This design was run with a modified .lib file in place of the original IHP SG13G2 PDK's. Gate delays, capacitances and power were changed (see the excerpt below), so these are not the results of the original IHP SG13G2. The PDK's .lef, .gds and wire RC files are unchanged.

File: config.mk
export PLATFORM = ihp-sg13g2
export DESIGN_NAME = cell_grid_editor_flat
export DESIGN_NICKNAME = d
export VERILOG_FILES = /design/src/rtl/cell_grid_if.sv /design/src/rtl/cell_grid_editor.sv /design/src/flat_wrapper.sv
export SDC_FILE = /design/constraint.sdc
export NUM_CORES = 1
export LEC_CHECK = 0
export BUFFER_PORTS_ARGS = -buffer_cell sg13g2_buf_4
export CAP_MARGIN = 20
export CORE_MARGIN = 24
export CORE_UTILIZATION = 50
export CTS_CLUSTER_DIAMETER = 80
export CTS_CLUSTER_SIZE = 4
export DETAILED_ROUTE_END_ITERATION = 8
export GPL_TIMING_DRIVEN = 0
export LIB_FILES = /design/modified/sg13g2_stdcell_typ_1p20V_25C.lib
export PLACE_DENSITY = 0.76
export SLEW_MARGIN = 20
export SYNTH_ARGS = -nofsm -noshare
export SYNTH_HDL_FRONTEND = slang
export SYNTH_SLANG_ARGS = --single-unit
File: constraint.sdc
create_clock -name clk -period 6.67 [get_ports clk]
set_input_delay 1.6675 -clock clk [delete_from_list [all_inputs] [get_ports clk]]
set_output_delay 1.6675 -clock clk [all_outputs]
set_load 0.02 [all_outputs]
File: src/rtl/cell_grid_if.sv
// Handshake/bus bundle between the cursor/KEY side and the cell grid editor.
// Carries edit requests, bulk load, and the registered grid status outputs.
interface cell_grid_if #(
  parameter int unsigned ROWS = 16,
  parameter int unsigned COLS = 16
);
  localparam int unsigned RW = $clog2(ROWS);
  localparam int unsigned CW = $clog2(COLS);
  localparam int unsigned NW = $clog2(ROWS * COLS + 1);
  localparam int unsigned N  = ROWS * COLS;

  logic          key_n;
  logic [1:0]    mode;
  logic [RW-1:0] row_sel;
  logic [CW-1:0] col_sel;
  logic          lock;
  logic          clear_all;
  logic          load;
  logic [N-1:0]  load_data;
  logic [N-1:0]  grid;
  logic          busy;
  logic          edit_done;
  logic [NW-1:0] alive_count;

  modport master (
    output key_n, mode, row_sel, col_sel, lock, clear_all, load, load_data,
    input  grid, busy, edit_done, alive_count
  );

  modport slave (
    input  key_n, mode, row_sel, col_sel, lock, clear_all, load, load_data,
    output grid, busy, edit_done, alive_count
  );
endinterface

File: src/rtl/cell_grid_editor.sv
// Cell grid register with single-cell edits on button press, row-by-row
// clear sweep, bulk load from the automaton engine and a registered live count.
module cell_grid_editor #(
  parameter int unsigned ROWS = 16,
  parameter int unsigned COLS = 16
) (
  input logic     clk,
  input logic     reset,
  cell_grid_if.slave bus
);
  localparam int unsigned RW = $clog2(ROWS);
  localparam int unsigned CW = $clog2(COLS);
  localparam int unsigned NW = $clog2(ROWS * COLS + 1);
  localparam int unsigned N  = ROWS * COLS;
  localparam int unsigned IW = $clog2(N);

  typedef enum logic {IDLE, CLEAR} state_t;

  state_t        state;
  logic          key_q;
  logic [RW-1:0] sweep_row;
  logic [N-1:0]  grid_q;
  logic          busy_q;
  logic          edit_done_q;
  logic [NW-1:0] alive_q;

  logic          press;
  logic          in_range;
  logic [IW-1:0] idx;
  logic [IW-1:0] row_shift;
  logic [N-1:0]  cell_mask;
  logic [N-1:0]  row_mask;
  logic [N-1:0]  edit_val;
  logic [NW-1:0] pop;

  // Edit target decode, sweep row mask and popcount of the current grid.
  always_comb begin
    press     = key_q & ~bus.key_n;
    in_range  = ({1'b0, bus.row_sel} < (RW + 1)'(ROWS)) &&
                ({1'b0, bus.col_sel} < (CW + 1)'(COLS));
    idx       = IW'(bus.row_sel) * IW'(COLS) + IW'(bus.col_sel);
    row_shift = IW'(sweep_row) * IW'(COLS);
    cell_mask = N'(1) << idx;
    row_mask  = N'({COLS{1'b1}}) << row_shift;
    case (bus.mode)
      2'b00:   edit_val = grid_q | cell_mask;
      2'b01:   edit_val = grid_q & ~cell_mask;
      2'b10:   edit_val = grid_q ^ cell_mask;
      default: edit_val = grid_q;
    endcase
    pop = '0;
    for (int i = 0; i < int'(N); i++) begin
      pop = pop + NW'(grid_q[i]);
    end
  end

  always_ff @(posedge clk) begin
    if (reset) begin
      state       <= IDLE;
      key_q       <= 1'b1;
      sweep_row   <= '0;
      grid_q      <= '0;
      busy_q      <= 1'b0;
      edit_done_q <= 1'b0;
      alive_q     <= '0;
    end else begin
      key_q       <= bus.key_n;
      edit_done_q <= 1'b0;
      alive_q     <= pop;
      case (state)
        IDLE: begin
          // clear_all beats load beats press; losers are dropped.
          if (bus.clear_all && !bus.lock) begin
            state     <= CLEAR;
            busy_q    <= 1'b1;
            sweep_row <= '0;
          end else if (bus.load) begin
            grid_q      <= bus.load_data;
            edit_done_q <= 1'b1;
          end else if (press && !bus.lock && in_range && bus.mode != 2'b11) begin
            grid_q      <= edit_val;
            edit_done_q <= 1'b1;
          end
        end
        CLEAR: begin
          grid_q <= grid_q & ~row_mask;
          if (sweep_row == RW'(ROWS - 1)) begin
            state       <= IDLE;
            busy_q      <= 1'b0;
            edit_done_q <= 1'b1;
          end else begin
            sweep_row <= sweep_row + RW'(1);
          end
        end
        default: state <= IDLE;
      endcase
    end
  end

  assign bus.grid        = grid_q;
  assign bus.busy        = busy_q;
  assign bus.edit_done   = edit_done_q;
  assign bus.alive_count = alive_q;
endmodule

File: src/flat_wrapper.sv
// flat-port wrapper written by rule: the top's interface ports become plain ports
module cell_grid_editor_flat 
#(
  parameter int unsigned ROWS = 16,
  parameter int unsigned COLS = 16
)
  (clk, reset, bus_key_n, bus_mode, bus_row_sel, bus_col_sel, bus_lock, bus_clear_all, bus_load, bus_load_data, bus_grid, bus_busy, bus_edit_done, bus_alive_count);
  cell_grid_if #(.ROWS(ROWS), .COLS(COLS)) bus_i ();
  input logic clk;
  input logic reset;
  input wire logic [$bits(bus_i.key_n)-1:0] bus_key_n;
  input wire logic [$bits(bus_i.mode)-1:0] bus_mode;
  input wire logic [$bits(bus_i.row_sel)-1:0] bus_row_sel;
  input wire logic [$bits(bus_i.col_sel)-1:0] bus_col_sel;
  input wire logic [$bits(bus_i.lock)-1:0] bus_lock;
  input wire logic [$bits(bus_i.clear_all)-1:0] bus_clear_all;
  input wire logic [$bits(bus_i.load)-1:0] bus_load;
  input wire logic [$bits(bus_i.load_data)-1:0] bus_load_data;
  output wire logic [$bits(bus_i.grid)-1:0] bus_grid;
  output wire logic [$bits(bus_i.busy)-1:0] bus_busy;
  output wire logic [$bits(bus_i.edit_done)-1:0] bus_edit_done;
  output wire logic [$bits(bus_i.alive_count)-1:0] bus_alive_count;
  assign bus_i.key_n = bus_key_n;
  assign bus_i.mode = bus_mode;
  assign bus_i.row_sel = bus_row_sel;
  assign bus_i.col_sel = bus_col_sel;
  assign bus_i.lock = bus_lock;
  assign bus_i.clear_all = bus_clear_all;
  assign bus_i.load = bus_load;
  assign bus_i.load_data = bus_load_data;
  assign bus_grid = bus_i.grid;
  assign bus_busy = bus_i.busy;
  assign bus_edit_done = bus_i.edit_done;
  assign bus_alive_count = bus_i.alive_count;
  cell_grid_editor #(.ROWS(ROWS), .COLS(COLS)) u_core (.clk(clk), .reset(reset), .bus(bus_i));
endmodule
File: ihp-sg13g2_excerpts/config.mk
# From ihp-sg13g2/config.mk (excerpt)
# The design's config.mk overrides what is set with ?=.
export DONT_USE_CELLS += \
sg13g2_lgcp_1 \
sg13g2_sighold \
sg13g2_slgcp_1 \
sg13g2_dfrbp_2
export IO_PLACER_V ?= Metal2
export IO_PLACER_H ?= Metal3
export MIN_ROUTING_LAYER    ?= Metal2
export MAX_ROUTING_LAYER    ?= Metal5
File: ihp-sg13g2_excerpts/tech.lef
# From ihp-sg13g2/lef/sg13g2_tech.lef (excerpt)
LAYER Metal2
  TYPE ROUTING ;
  DIRECTION VERTICAL ;
  PITCH 0.48 ;
  WIDTH 0.20 ;
END Metal2
LAYER Metal3
  TYPE ROUTING ;
  DIRECTION HORIZONTAL ;
  PITCH 0.42 ;
  WIDTH 0.20 ;
END Metal3
LAYER Metal4
  TYPE ROUTING ;
  DIRECTION VERTICAL ;
  PITCH 0.48 ;
  WIDTH 0.20 ;
END Metal4
LAYER Metal5
  TYPE ROUTING ;
  DIRECTION HORIZONTAL ;
  PITCH 0.42 ;
  WIDTH 0.20 ;
END Metal5
# From ihp-sg13g2/lef/sg13g2_stdcell.lef (excerpt)
SITE CoreSite
  CLASS CORE ;
  SIZE 0.48 BY 3.78 ;
END CoreSite
File: ihp-sg13g2_excerpts/setRC.tcl
# From ihp-sg13g2/setRC.tcl (excerpt)
# kohm/um and pF/um, for estimates until the routed wires are extracted.
set_layer_rc -layer Metal2 -resistance 2.53519E-03 -capacitance 1.69121E-04
set_layer_rc -layer Metal3 -resistance 1.54329E-03 -capacitance 1.82832E-04
set_layer_rc -layer Metal4 -resistance 6.31424E-04 -capacitance 1.66454E-04
set_layer_rc -layer Metal5 -resistance 6.84051E-04 -capacitance 8.57431E-05
set_wire_rc -signal -resistance 2.07259E-03 -capacitance 1.73072E-04
set_wire_rc -clock -resistance 2.48603E-03 -capacitance 1.44812E-04
File: ihp-sg13g2_excerpts/modified/cells.lib
/* Modified .lib (not the original IHP SG13G2 values) */
/* Excerpt of the modified library that the flow read. Cells: for some kinds of gate, the type with
   the most instances after synthesis. Some cells of the worst setup path after synthesis are
   included. Some of that path's arcs have their delay table, with only the index points near the
   path's slews and loads. Of an arc's conditions, only those that set its delay on the path are
   kept. Further tables are examples, with their first few index points only. Other cells,
   attributes and tables are omitted. */
/* /design/modified/sg13g2_stdcell_typ_1p20V_25C.lib (modified) */
library (sg13g2_stdcell_typ_1p20V_25C) {
  delay_model : table_lookup;
  capacitive_load_unit (1,pf);
  leakage_power_unit : "1pW";
  time_unit : "1ns";
  voltage_unit : "1V";
  input_threshold_pct_fall : 50;
  input_threshold_pct_rise : 50;
  nom_voltage : 1.2;
  output_threshold_pct_fall : 50;
  output_threshold_pct_rise : 50;
  slew_lower_threshold_pct_fall : 20;
  slew_lower_threshold_pct_rise : 20;
  slew_upper_threshold_pct_fall : 80;
  slew_upper_threshold_pct_rise : 80;
  power_lut_template (POWER_7x7ds1) {
    variable_1 : input_transition_time;
    variable_2 : total_output_net_capacitance;
  }
  lu_table_template (TIMING_DELAY_7x7ds1) {
    variable_1 : input_net_transition;
    variable_2 : total_output_net_capacitance;
  }
  power_lut_template (passive_POWER_7x1ds1) {
    variable_1 : input_transition_time;
  }
  cell (sg13g2_a21o_1) {
    area : 12.7008;
    pin (X) {
      direction : "output";
      function : "((A1*A2)+B1)";
      max_capacitance : 0.3;
      timing () {
        related_pin : "A1";
        timing_sense : positive_unate;
        timing_type : combinational;
        when : "!B1";
        cell_rise (TIMING_DELAY_7x7ds1) {
          index_1 ("0.0186, 0.0966, 0.174, 0.3294, 0.6408");
          index_2 ("0.001, 0.0234");
          values ( \
            "0.136499, 0.255967", \
            "0.197127, 0.316806", \
            "0.240093, 0.36167", \
            "0.30338, 0.427269", \
            "0.392705, 0.525299" \
          );
        }
      }
    }
    pin (A1) {
      direction : "input";
      capacitance : 0.00222842;
      rise_capacitance : 0.00222218;
      fall_capacitance : 0.00223466;
    }
    pin (A2) {
      direction : "input";
      capacitance : 0.00230202;
      rise_capacitance : 0.00233814;
      fall_capacitance : 0.00226589;
    }
    pin (B1) {
      direction : "input";
      capacitance : 0.00215794;
      rise_capacitance : 0.00221069;
      fall_capacitance : 0.00210519;
    }
  }
  cell (sg13g2_a221oi_1) {
    area : 14.5152;
    pin (Y) {
      direction : "output";
      function : "!((A1*A2)+(B1*B2)+C1)";
      max_capacitance : 0.3;
      timing () {
        related_pin : "A1";
        timing_sense : negative_unate;
        timing_type : combinational;
        when : "(A2 * B1 * !B2 * !C1)";
        cell_rise (TIMING_DELAY_7x7ds1) {
          index_1 ("0.0186, 0.0966");
          index_2 ("0.001, 0.0234");
          values ( \
            "0.180475, 0.519421", \
            "0.228382, 0.570882" \
          );
        }
      }
    }
    pin (A1) {
      direction : "input";
      capacitance : 0.00243257;
      rise_capacitance : 0.00241182;
      fall_capacitance : 0.00245332;
    }
    pin (A2) {
      direction : "input";
      capacitance : 0.00246203;
      rise_capacitance : 0.00250162;
      fall_capacitance : 0.00242244;
    }
    pin (B1) {
      direction : "input";
      capacitance : 0.00239811;
      rise_capacitance : 0.00239129;
      fall_capacitance : 0.00240494;
    }
    pin (B2) {
      direction : "input";
      capacitance : 0.00247688;
      rise_capacitance : 0.0025299;
      fall_capacitance : 0.00242387;
    }
    pin (C1) {
      direction : "input";
      capacitance : 0.00234184;
      rise_capacitance : 0.00240536;
      fall_capacitance : 0.00227831;
    }
  }
  cell (sg13g2_a22oi_1) {
    area : 10.8486;
    cell_leakage_power : 91.6509;
    pin (Y) {
      direction : "output";
      function : "!((A1*A2)+(B1*B2))";
      max_capacitance : 0.3;
    }
    pin (A1) {
      direction : "input";
      capacitance : 0.00254496;
      rise_capacitance : 0.00252607;
      fall_capacitance : 0.00256385;
    }
    pin (A2) {
      direction : "input";
      capacitance : 0.00253847;
      rise_capacitance : 0.00258059;
      fall_capacitance : 0.00249635;
    }
    pin (B1) {
      direction : "input";
      capacitance : 0.00249105;
      rise_capacitance : 0.00260354;
      fall_capacitance : 0.00237857;
    }
    pin (B2) {
      direction : "input";
      capacitance : 0.00247262;
      rise_capacitance : 0.00252461;
      fall_capacitance : 0.00242064;
    }
  }
  cell (sg13g2_and2_1) {
    area : 9.072;
    cell_leakage_power : 97.7031;
    pin (X) {
      direction : "output";
      function : "(A*B)";
      max_capacitance : 0.3;
      timing () {
        related_pin : "A";
        timing_sense : positive_unate;
        timing_type : combinational;
        cell_rise (TIMING_DELAY_7x7ds1) {
          index_1 ("0.0186, 0.0966");
          index_2 ("0.001, 0.0234");
          values ( \
            "0.0928165, 0.189115", \
            "0.137882, 0.235543" \
          );
        }
      }
    }
    pin (A) {
      direction : "input";
      capacitance : 0.00264426;
      rise_capacitance : 0.00264614;
      fall_capacitance : 0.00264237;
    }
    pin (B) {
      direction : "input";
      capacitance : 0.00263756;
      rise_capacitance : 0.00269308;
      fall_capacitance : 0.00258205;
    }
  }
  cell (sg13g2_buf_1) {
    area : 7.2576;
    cell_leakage_power : 59.5712;
    pin (X) {
      direction : "output";
      function : "A";
      max_capacitance : 0.3;
      internal_power () {
        related_pin : "A";
        rise_power (POWER_7x7ds1) {
          index_1 ("0.0186, 0.0966");
          index_2 ("0.001, 0.0234");
          values ( \
            "0.00622872, 0.00667562", \
            "0.00593292, 0.00629923" \
          );
        }
      }
    }
    pin (A) {
      direction : "input";
      capacitance : 0.00190125;
      rise_capacitance : 0.00192589;
      fall_capacitance : 0.0018766;
    }
  }
  cell (sg13g2_buf_2) {
    area : 9.072;
    pin (X) {
      direction : "output";
      function : "A";
      max_capacitance : 0.6;
      timing () {
        related_pin : "A";
        timing_sense : positive_unate;
        timing_type : combinational;
        cell_rise (TIMING_DELAY_7x7ds1) {
          index_1 ("0.0966, 0.174");
          index_2 ("0.001, 0.0468");
          values ( \
            "0.158964, 0.280029", \
            "0.200146, 0.323729" \
          );
        }
      }
    }
    pin (A) {
      direction : "input";
      capacitance : 0.00220018;
      rise_capacitance : 0.00223692;
      fall_capacitance : 0.00216344;
    }
  }
  cell (sg13g2_dfrbpq_1) {
    area : 48.9888;
    cell_leakage_power : 474.78;
    pin (Q) {
      direction : "output";
      function : "IQ";
      max_capacitance : 0.3;
      timing () {
        related_pin : "CLK";
        timing_sense : non_unate;
        timing_type : rising_edge;
        cell_rise (TIMING_DELAY_7x7ds1) {
          index_1 ("0.0186, 0.0966, 0.174");
          index_2 ("0.001, 0.0234");
          values ( \
            "0.301682, 0.427603", \
            "0.374194, 0.501225", \
            "0.423735, 0.550532" \
          );
        }
      }
    }
    pin (CLK) {
      direction : "input";
      capacitance : 0.00243732;
      rise_capacitance : 0.00261303;
      fall_capacitance : 0.00223232;
      internal_power () {
        rise_power (passive_POWER_7x1ds1) {
          index_1 ("0.0186, 0.0966");
          values ( \
            "0.0127038, 0.0122596" \
          );
        }
      }
    }
    pin (D) {
      direction : "input";
      capacitance : 0.00124927;
      rise_capacitance : 0.00124039;
      fall_capacitance : 0.00125815;
    }
    pin (RESET_B) {
      direction : "input";
      capacitance : 0.00447626;
      rise_capacitance : 0.004485;
      fall_capacitance : 0.00446897;
    }
    ff (IQ,IQN) {
      clear : "RESET_B'";
      clocked_on : "CLK";
      next_state : "D";
    }
  }
  cell (sg13g2_inv_1) {
    area : 5.4432;
    cell_leakage_power : 28.9815;
    pin (Y) {
      direction : "output";
      function : "!(A)";
      max_capacitance : 0.3;
      timing () {
        related_pin : "A";
        timing_sense : negative_unate;
        timing_type : combinational;
        cell_rise (TIMING_DELAY_7x7ds1) {
          index_1 ("0.0186, 0.0966, 0.174");
          index_2 ("0.001, 0.0234, 0.039");
          values ( \
            "0.0267341, 0.110366, 0.166578", \
            "0.0517834, 0.165593, 0.224045", \
            "0.0642971, 0.209339, 0.274608" \
          );
        }
      }
    }
    pin (A) {
      direction : "input";
      capacitance : 0.00266673;
      rise_capacitance : 0.00271486;
      fall_capacitance : 0.00261861;
    }
  }
  cell (sg13g2_mux2_1) {
    area : 18.144;
    cell_leakage_power : 137.95;
    pin (X) {
      direction : "output";
      function : "(!S*A0)+(S*A1)";
      max_capacitance : 0.3;
      timing () {
        related_pin : "A0";
        timing_sense : positive_unate;
        timing_type : combinational;
        cell_rise (TIMING_DELAY_7x7ds1) {
          index_1 ("0.0186, 0.0966, 0.174");
          index_2 ("0.001, 0.0234");
          values ( \
            "0.104202, 0.197346", \
            "0.151042, 0.244625", \
            "0.182917, 0.277677" \
          );
        }
      }
    }
    pin (A0) {
      direction : "input";
      capacitance : 0.00208541;
      rise_capacitance : 0.00211726;
      fall_capacitance : 0.00205356;
    }
    pin (A1) {
      direction : "input";
      capacitance : 0.00216346;
      rise_capacitance : 0.00219518;
      fall_capacitance : 0.00213174;
    }
    pin (S) {
      direction : "input";
      capacitance : 0.00378773;
      rise_capacitance : 0.00382244;
      fall_capacitance : 0.00375302;
    }
  }
  cell (sg13g2_nand2_1) {
    area : 7.2576;
    cell_leakage_power : 69.0588;
    pin (Y) {
      direction : "output";
      function : "!(A*B)";
      max_capacitance : 0.3;
    }
    pin (A) {
      direction : "input";
      capacitance : 0.00282821;
      rise_capacitance : 0.00286909;
      fall_capacitance : 0.00278734;
    }
    pin (B) {
      direction : "input";
      capacitance : 0.00291856;
      rise_capacitance : 0.00303411;
      fall_capacitance : 0.002803;
    }
  }
  cell (sg13g2_nand3b_1) {
    area : 12.7008;
    pin (Y) {
      direction : "output";
      function : "!(!A_N*B*C)";
      max_capacitance : 0.3;
      timing () {
        related_pin : "C";
        timing_sense : negative_unate;
        timing_type : combinational;
        cell_fall (TIMING_DELAY_7x7ds1) {
          index_1 ("0.0186, 0.0966");
          index_2 ("0.001, 0.0234, 0.039");
          values ( \
            "0.0795098, 0.259131, 0.382174", \
            "0.112493, 0.299575, 0.423279" \
          );
        }
      }
    }
    pin (A_N) {
      direction : "input";
      capacitance : 0.00217811;
      rise_capacitance : 0.00220747;
      fall_capacitance : 0.00214874;
    }
    pin (B) {
      direction : "input";
      capacitance : 0.00291363;
      rise_capacitance : 0.00301721;
      fall_capacitance : 0.00281003;
    }
    pin (C) {
      direction : "input";
      capacitance : 0.00293004;
      rise_capacitance : 0.00304893;
      fall_capacitance : 0.00281116;
    }
  }
  cell (sg13g2_nor2_1) {
    area : 7.2576;
    cell_leakage_power : 38.974;
    pin (Y) {
      direction : "output";
      function : "!(A+B)";
      max_capacitance : 0.3;
    }
    pin (A) {
      direction : "input";
      capacitance : 0.00285824;
      rise_capacitance : 0.00283145;
      fall_capacitance : 0.00288503;
    }
    pin (B) {
      direction : "input";
      capacitance : 0.00274392;
      rise_capacitance : 0.0028132;
      fall_capacitance : 0.00267462;
    }
  }
  cell (sg13g2_nor2_2) {
    area : 10.8864;
    pin (Y) {
      direction : "output";
      function : "!(A+B)";
      max_capacitance : 0.3;
      timing () {
        related_pin : "B";
        timing_sense : negative_unate;
        timing_type : combinational;
        cell_rise (TIMING_DELAY_7x7ds1) {
          index_1 ("0.0966, 0.174");
          index_2 ("0.001, 0.0234");
          values ( \
            "0.0562275, 0.145234", \
            "0.0677391, 0.176158" \
          );
        }
      }
    }
    pin (A) {
      direction : "input";
      capacitance : 0.00545512;
      rise_capacitance : 0.00541214;
      fall_capacitance : 0.0054981;
    }
    pin (B) {
      direction : "input";
      capacitance : 0.00526806;
      rise_capacitance : 0.00540605;
      fall_capacitance : 0.00513006;
    }
  }
  cell (sg13g2_o21ai_1) {
    area : 9.072;
    cell_leakage_power : 63.32;
    pin (Y) {
      direction : "output";
      function : "!((A1+A2)*B1)";
      max_capacitance : 0.3;
      timing () {
        related_pin : "A1";
        timing_sense : negative_unate;
        timing_type : combinational;
        cell_rise (TIMING_DELAY_7x7ds1) {
          index_1 ("0.0186, 0.0966");
          index_2 ("0.001, 0.0234");
          values ( \
            "0.078873, 0.26388", \
            "0.112511, 0.302118" \
          );
        }
      }
      internal_power () {
        related_pin : "B1";
        rise_power (POWER_7x7ds1) {
          index_1 ("0.0186, 0.0966");
          index_2 ("0.001, 0.0234, 0.039");
          values ( \
            "0.00170888, 0.00222709, 0.0022194", \
            "0.00155412, 0.00198893, 0.00202825" \
          );
        }
      }
    }
    pin (A1) {
      direction : "input";
      capacitance : 0.00340527;
      rise_capacitance : 0.00349882;
      fall_capacitance : 0.00331171;
    }
    pin (A2) {
      direction : "input";
      capacitance : 0.00337401;
      rise_capacitance : 0.00356282;
      fall_capacitance : 0.0031852;
    }
    pin (B1) {
      direction : "input";
      capacitance : 0.00324173;
      rise_capacitance : 0.00333262;
      fall_capacitance : 0.00315084;
    }
  }
  cell (sg13g2_or2_1) {
    area : 9.072;
    cell_leakage_power : 81.5754;
    pin (X) {
      direction : "output";
      function : "(A+B)";
      max_capacitance : 0.3;
      timing () {
        related_pin : "A";
        timing_sense : positive_unate;
        timing_type : combinational;
        cell_rise (TIMING_DELAY_7x7ds1) {
          index_1 ("0.0186, 0.0966, 0.174");
          index_2 ("0.001, 0.0234, 0.039");
          values ( \
            "0.0806044, 0.174948, 0.237057", \
            "0.133748, 0.22884, 0.291025", \
            "0.168021, 0.264356, 0.326482" \
          );
        }
      }
    }
    pin (A) {
      direction : "input";
      capacitance : 0.00212313;
      rise_capacitance : 0.002115;
      fall_capacitance : 0.00213124;
    }
    pin (B) {
      direction : "input";
      capacitance : 0.00197552;
      rise_capacitance : 0.00202011;
      fall_capacitance : 0.00193093;
    }
  }
  cell (sg13g2_tiehi) {
    area : 7.2576;
    cell_leakage_power : 31.9364;
    pin (L_HI) {
      direction : "output";
      function : "1";
    }
  }
  cell (sg13g2_xnor2_1) {
    area : 14.5152;
    cell_leakage_power : 128.546;
    pin (Y) {
      direction : "output";
      function : "!(A^B)";
      max_capacitance : 0.3;
      timing () {
        related_pin : "B";
        timing_sense : positive_unate;
        timing_type : combinational;
        when : "A";
        cell_rise (TIMING_DELAY_7x7ds1) {
          index_1 ("0.0966, 0.174, 0.3294");
          index_2 ("0.001, 0.0234");
          values ( \
            "0.166549, 0.279979", \
            "0.201987, 0.316901", \
            "0.252043, 0.371101" \
          );
        }
      }
      timing () {
        related_pin : "B";
        timing_sense : non_unate;
        timing_type : combinational;
        cell_rise (TIMING_DELAY_7x7ds1) {
          index_1 ("0.0186, 0.0966, 0.174, 0.3294, 0.6408");
          index_2 ("0.001, 0.0234");
          values ( \
            "0.0782524, 0.299149", \
            "0.125229, 0.35893", \
            "0.154691, 0.415825", \
            "0.194565, 0.515427", \
            "0.248723, 0.668095" \
          );
        }
      }
    }
    pin (A) {
      direction : "input";
      capacitance : 0.00556557;
      rise_capacitance : 0.00559843;
      fall_capacitance : 0.00553271;
    }
    pin (B) {
      direction : "input";
      capacitance : 0.00503743;
      rise_capacitance : 0.00505851;
      fall_capacitance : 0.00501634;
    }
  }
}
# results with the modified .lib
# Word level (Yosys, flattened, before mapping)
# Cells that the tools add are included.
# totals
regBits	273
in_bits	272
out_inout_bits	267
wordCells	312
# classes
n_addsub	257
eq_ne	10
shift	2
mux	19
bitwise_logic	9
n_reduce_logical	8
# ops
cell	count
$add A9 B1 Y9	254
$mux W256	3
$pmux W256 S3	1
$and A256 B256 Y256	2
$not A256 Y256	2
$pmux W256 S2	1
$or A256 B256 Y256	1
$shl A1 B8 Y256 const A	1
$shl A16 B8 Y256 const A	1
$xor A256 B256 Y256	1
$add A8 B4 Y8	1
$mux W1	8
$mux W4	2
$ne A2 B2 Y1 const B	4
$pmux W4 S2	1
$pmux W1 S2	3
$ne A5 B5 Y1 const B	1
$add A4 B1 Y4 const B	1
$eq A4 B4 Y1 const B	1
$reduce_and A2 Y1	2
$logic_and A1 B1 Y1	3
$ne A3 B2 Y1 const B	1
$reduce_and A3 Y1	1
$add A1 B1 Y2	1
other kinds (7)	8

# Longest topological paths before layout
# logic_depth
word_depth	255
ltp_mapped	35
mapped_depth_nobuf	24

# Least setup slack after synthesis
# OpenSTA, ideal clock, no wires.
# synth_path
path_type	register to register
start	register u_core.grid_q[40] (netlist: u_core.bus.grid[40])
end	register u_core.alive_q[7] (netlist: u_core.bus.alive_count[7])
setup_time_ps	239
t_arrival_ps	7161
required_ps	6431
slack_ps	-730
stages_incl_launch_ff	31
n_path_buf	6
period_less_slack_ps	7400
cell_sequence	dfrbpq_1 -> buf_1 -> xnor2_1 -> xnor2_1 -> buf_1 -> xnor2_1 -> xnor2_1 -> xnor2_1 -> buf_1 -> xnor2_1 -> xnor2_1 -> xnor2_1 -> xnor2_1 -> xnor2_1 -> xnor2_1 -> xor2_1 -> xnor2_1 -> mux2_2 -> buf_8 -> a21oi_2 -> a221oi_1 -> buf_2 -> a21o_1 -> nand3b_1 -> a221oi_1 -> a21o_1 -> buf_8 -> a21o_2 -> a221oi_1 -> xnor2_1 -> nor2_2
# synth_between
elab_chain_cells	216
# synth_lines
item	line_no	rtl
from (decl)	cell_grid_editor.sv:22	logic [N-1:0] grid_q;
from (signal assigned)	cell_grid_editor.sv:78	grid_q <= bus.load_data;
from (signal assigned)	cell_grid_editor.sv:81	grid_q <= edit_val;
from (signal assigned)	cell_grid_editor.sv:86	grid_q <= grid_q & ~row_mask;
$add A9 B1 Y9 (216 in series)	cell_grid_editor.sv:53	pop = pop + NW'(grid_q[i]);
to (signal assigned)	cell_grid_editor.sv:69	alive_q <= pop;
to (decl)	cell_grid_editor.sv:25	logic [NW-1:0] alive_q;
# No other way between the ends.
# A chain may end at the register's enable or synchronous reset.

# Worst setup path in the final report
# layout_path
start	register u_core.grid_q[152] (netlist: u_core.bus.grid[152])
end	register u_core.alive_q[7] (netlist: u_core.bus.alive_count[7])
# layout_between
elab_chain_cells	104
# layout_lines
item	line_no
$add A9 B1 Y9 (104 in series)	cell_grid_editor.sv:53
# No other way between the ends.

# The excerpt's cells in the synthesized netlist
# synth_cells_by_type
lib_cell	count	area_um2
buf_1	757	5494.0
o21ai_1	683	6196.2
nor2_1	566	4107.8
nand2_1	498	3614.3
a22oi_1	445	4827.6
xnor2_1	360	5225.5
dfrbpq_1	273	13373.9
or2_1	209	1896.0
mux2_1	102	1850.7
a21o_1	85	1079.6
inv_1	63	342.9
and2_1	61	553.4
a221oi_1	54	783.8
buf_2	25	226.8
nand3b_1	19	241.3
nor2_2	1	10.9
tiehi	1	7.3
types not in the excerpt (17)	738	7689.4
all cells	4940	57521.4

# Worst setup path after synthesis, arc by arc
# OpenSTA, ideal clock, no wires.
# synth_launch
path_type	register to register
launch_clock_arrival_ns	0.0000
# synth_arcs
lib_cell	arc	edges	input_slew_ns	fanout	load_cap_pF	arc_delay_ns	t_out_ns
dfrbpq_1	CLK to Q	rise to rise	0.0000	2	0.0219	0.4018	0.4018
buf_1	A to X	rise to rise	0.1881	7	0.0228	0.2922	0.6939
xnor2_1	B to Y	rise to rise	0.1744	1	0.0051	0.2229	0.9169
xnor2_1	B to Y	rise to rise	0.1601	1	0.0019	0.2004	1.1172
buf_1	A to X	rise to rise	0.1176	6	0.0199	0.2461	1.3634
xnor2_1	B to Y	rise to rise	0.1548	3	0.0112	0.2626	1.6260
xnor2_1	B to Y	rise to rise	0.2295	1	0.0056	0.2438	1.8697
xnor2_1	A to Y	rise to rise	0.1813	1	0.0019	0.2149	2.0846
buf_1	A to X	rise to rise	0.1240	6	0.0223	0.2612	2.3458
xnor2_1	A to Y	rise to rise	0.1702	1	0.0051	0.2270	2.5728
xnor2_1	B to Y	rise to rise	0.1603	3	0.0108	0.2622	2.8350
xnor2_1	A to Y	rise to rise	0.2304	3	0.0110	0.2939	3.1289
[... 7 more ...]	n/a	n/a	n/a	n/a	n/a	n/a	n/a
a21oi_2	A2 to Y	rise to fall	0.0373	1	0.0024	0.0853	5.0341
a221oi_1	B1 to Y	fall to rise	0.0606	1	0.0022	0.2044	5.2385
buf_2	A to X	rise to rise	0.1683	4	0.0095	0.2200	5.4586
a21o_1	A1 to X	rise to rise	0.0643	1	0.0030	0.1829	5.6415
nand3b_1	C to Y	rise to fall	0.0502	1	0.0024	0.1047	5.7462
a221oi_1	A1 to Y	fall to rise	0.0723	2	0.0078	0.3174	6.0636
a21o_1	A1 to X	rise to rise	0.2842	1	0.0073	0.3197	6.3834
buf_8	A to X	rise to rise	0.0866	4	0.0133	0.1592	6.5426
a21o_2	A1 to X	rise to rise	0.0399	2	0.0080	0.1834	6.7260
a221oi_1	A1 to Y	rise to fall	0.0600	1	0.0050	0.1504	6.8764
xnor2_1	B to Y	fall to fall	0.1509	1	0.0051	0.2257	7.1021
nor2_2	B to Y	fall to rise	0.1091	1	0.0012	0.0591	7.1612
# synth_path_end
t_arrival_ns	7.1612
required_ns	6.4309
slack_ns	-0.7303

# results with the modified .lib
==> results.md <==
- FMAX: 0.1201 GHz
- Seq/Total Area, Yosys: 23.25%
- Mapped Cells: 4940
- WL final: 252.4 mm
- Critical Path Fanout Max: 4
- RR Endpoint: u_core.bus.alive_count[7]
- Number of synthesized register bits: 273
- Hold_buf cts: 0
- Cell with the most instances after synthesis: buf_1
- Failing checks: fanout limit, setup timing
- H-tree depth: 4
- CP endpoint kind: flip-flop
- Nets: 6605
- CTS Sinks: 273
- Largest delay share family, worst path: XOR/XNOR gates
- Final hold vios: 0
- CP Launch Type: flip-flop
- Slowest stage cell on the critical path: dfrbpq_2
- Synth warn: 1
- Share of power burned in registers: between 10% and 20%
- Routability-driven placement congestion ratio: 0.6184
- Synth top area cells: dfrbpq_1 (23%), o21ai_1 (11%), buf_1 (9.6%)
- Vias in the first global route: 37967
- Layout cell share with drive strength beyond 1: 12.99%
- Post-route ant nets: 0
- Die Ht: 387.2 um
- RSZ-0062 raised after global routing: true
- R2r worst-path depth: 32
- Tightest Pin Transition: between 1 and 1.5 ns
- Combinational Power Share: between 60% and 70%
- Total congestion overflow: 0
- Max-fanout violation count: 1
- Clock Tree Root: buf_16
- Reg2Reg Setup Slack: -1.66 ns
- Commonest cells post-synth: buf_1 (757), o21ai_1 (683), nor2_1 (566), nand2_1 (498), a22oi_1 (445)
- WHS Endpoint: u_core.bus.grid[134]
- Post-DP Area: ~0.069 mm2
- Synth cell types: 34
- Post-Syn Area per Cell: 11.65 um2
- Hold Crit Depth: 2
- Final period utilization: 124.9%
- Initial antenna violation count: 0
- DR vias/cell: approximately 7
- CP required: ~7.0 ns
- Fillers: 6023
- Status: finished with violations
- HP Class: reg2reg
- Post-route cell area: 0.07621 mm2
- Num rows: 89
- Instance count on the critical path: 32
- Clock power share: approximately 18%
- Core Box Area: 0.1140 mm2
- VDD IR max: 0.02991 V
- Cell mode on critical path: xnor2_1
- Clock Skew: between 0.03 and 0.04 ns
- Pwr per Cell Area: 224.0 mW/mm2
- Total of max-cap violations: 0
- Tot GR Track Use: 21.03%
- Wire length per cell: 39.71 um
- Worst-path clk slew: 0.04 ns
- Endpoints failing setup: 8
- First-pass DRT Iterations: 5
- Pint: between 10000 and 15000 uW
- Yosys top cell area share: about a quarter
- CP max stage delay: 0.38 ns
- Pleak: 1.665 uW
- CTS tree: done
- Hold Crit Start: u_core.bus.grid[134]
- IO Pins: 539
- Mapped cell area: 0.05754 mm2
- Largest net degree at the start of global routing: 17
- Initial DRC count: 5277
- CTS max path bufs: 3
- Ant. Diodes: 0
- Chip width: 387.2 um
- Post-DP HPWL: roughly 200 mm
- Clk Latency, worst-skew pair: 0.64 ns
- Synth area leader: dfrbpq_1
- Worst R2R Start: u_core.bus.grid[152]
- Global-route wire length before repair: 337.2 mm
- Setup TNS Final: -9.829 ns
- Total CTS buffers: 88
- Crit path setup slack, layout: -1.660 ns
- Total number of vias: roughly 44000
- Net Sw Frac: 35.44%
- Ys flop type: dfrbpq_1
- Area grow syn2layout: 32.45%
- Initial Util: between 50% and 60%
- Die ar.: 0.1499 mm2
- Psw: roughly 6100 uW
- Tap cells: 0
- Arr. time, crit path: 8.66 ns
- DRC viols: 0
- Buf+Inv Stages, Crit Path: 8
- Minimum clock period: roughly 8.3 ns
- Slew HR: 48.85%
- I/O Buffers: 527
- Slew Viols, Final: 0
- CP Class: reg2reg
## layout make-up
cell class | count | area (um2) | share of cell area (%)
Timing Repair Buffer | 1069 | 12000 | 15.74
Buffer | 749 | 5822 | 7.640
Inverter | 63 | 342.9 | 0.4500
Multi-Input combinational cell | 3816 | 38120 | 50.02
Clock inverter | 7 | 45.36 | 0.05952
Sequential cell | 273 | 13430 | 17.62
Clock buffer | 107 | 4473 | 5.868
Tie cell | 273 | 1981 | 2.600
## power by group through the flow
stage | registers [uW] | logic, uW | clock network [uW]
after floorplan | 2910 | 7050 | 0
after global placement | 2850 | 8310 | 0
after detailed placement | 2850 | 8520 | 0
after CTS | 2840 | 10100 | 3030
after global routing | 2840 | 11700 | 3120
final | 2850 | 11200 | 3050
## metrics by stage
step | setup slack [ns] | hold WS (ns) | instances | total power, uW | utilization, %
after floorplan | -0.6824 | 0.6601 | 5212 | 9968 | -
after CTS | -1.372 | 0.6340 | 6286 | 15930 | 66.19
after global routing | -1.932 | 0.6495 | 6357 | 17680 | 66.85
after detailed placement | -3.266 | 0.6351 | 5994 | 11370 | 60.66
after global placement | -2.804 | 0.5826 | 5739 | 11160 | 59.04
final | -1.660 | 0.6680 | 6357 | 17070 | 66.85
## cells by family after synthesis
| family | after synthesis | share of synthesized area, % |
|---|---|---|
| AOI/OAI and AO/OA | 1558 | 27.01 |
| xor gates and xnor gates | 444 | 11.20 |
| buffers and inverters | 850 | 10.73 |
| DFF | 273 | 23.25 |
| muxes | 104 | 3.287 |
| other | 1 | 0.01262 |
| and+or+nand+nor | 1710 | 24.50 |
## repair_timing
item,4_1_cts,5_1_grt
pin swaps,137,132
hold endpoints to repair,0,0
gates resized for setup,105,65
setup endpoints to repair,9,9
setup buffers,205,84
## layout by cell type (no fill, tap or decap), drive strengths merged
| master | synthesis | routed |
|---|---|---|
| a21o | 86 | 86 |
| a21oi | 290 | 290 |
| a221oi | 54 | 54 |
| a22oi | 445 | 445 |
| and2 | 61 | 61 |
| and3 | 22 | 22 |
| and4 | 24 | 24 |
| buf | 787 | 1925 |
| dfrbpq | 273 | 273 |
| inv | 63 | 70 |
| mux2 | 104 | 104 |
| nand2 | 498 | 498 |
| nand2b | 54 | 54 |
| nand3 | 69 | 69 |
| nand3b | 19 | 19 |
| nand4 | 40 | 40 |
| nor2 | 567 | 567 |
| nor2b | 38 | 38 |
| nor3 | 66 | 66 |
| nor4 | 8 | 8 |
| o21ai | 683 | 683 |
| or2 | 209 | 209 |
| or3 | 26 | 26 |
| or4 | 9 | 9 |
| tiehi | 1 | 273 |
| xnor2 | 360 | 360 |
| xor2 | 84 | 84 |
## state kept, by name (all words and copies together) (netlist names)
register / count
u_core.bus.busy: 1
u_core.bus.edit_done: 1
u_core.sweep_row: 4
u_core.state: 1
u_core.bus.alive_count: 9
u_core.bus.grid: 256
u_core.key_q: 1
## layer usage
metal	wire length (um)	GRT usage (%)	part of all wire, %	vias up
Metal1	-	-	-	19550
Metal2	93630	45.19	37	19864
Metal3	107200	33.08	42	4069
Metal4	46120	6.681	18	392
Metal5	5468	0.8843	2.2	-
## worst register-to-register path, delay by kind of cell (launching register included)
| family | cells | stage delay, ns |
|---|---|---|
| buffers and inverters | 8 | 1.82 |
| DFF | 1 | 0.38 |
| AOI/OAI and AO/OA | 8 | 1.75 |
| xor gates and xnor gates | 12 | 3.60 |
| and+or+nand+nor | 4 | 0.50 |
## worst max path at each step
stage | start | slack (ns) | to
2_1_floorplan | u_core.bus.grid[222] | -0.68 | u_core.bus.alive_count[7]
3_3_place_gp | u_core.bus.grid[132] | -2.80 | u_core.bus.alive_count[7]
3_5_place_dp | u_core.bus.grid[136] | -3.27 | u_core.bus.alive_count[7]
4_1_cts | u_core.bus.grid[128] | -1.37 | u_core.bus.alive_count[7]
5_1_grt | u_core.bus.grid[152] | -1.93 | u_core.bus.alive_count[7]
6_report | u_core.bus.grid[152] | -1.66 | u_core.bus.alive_count[7]
(Power assumes the default switching activity.)
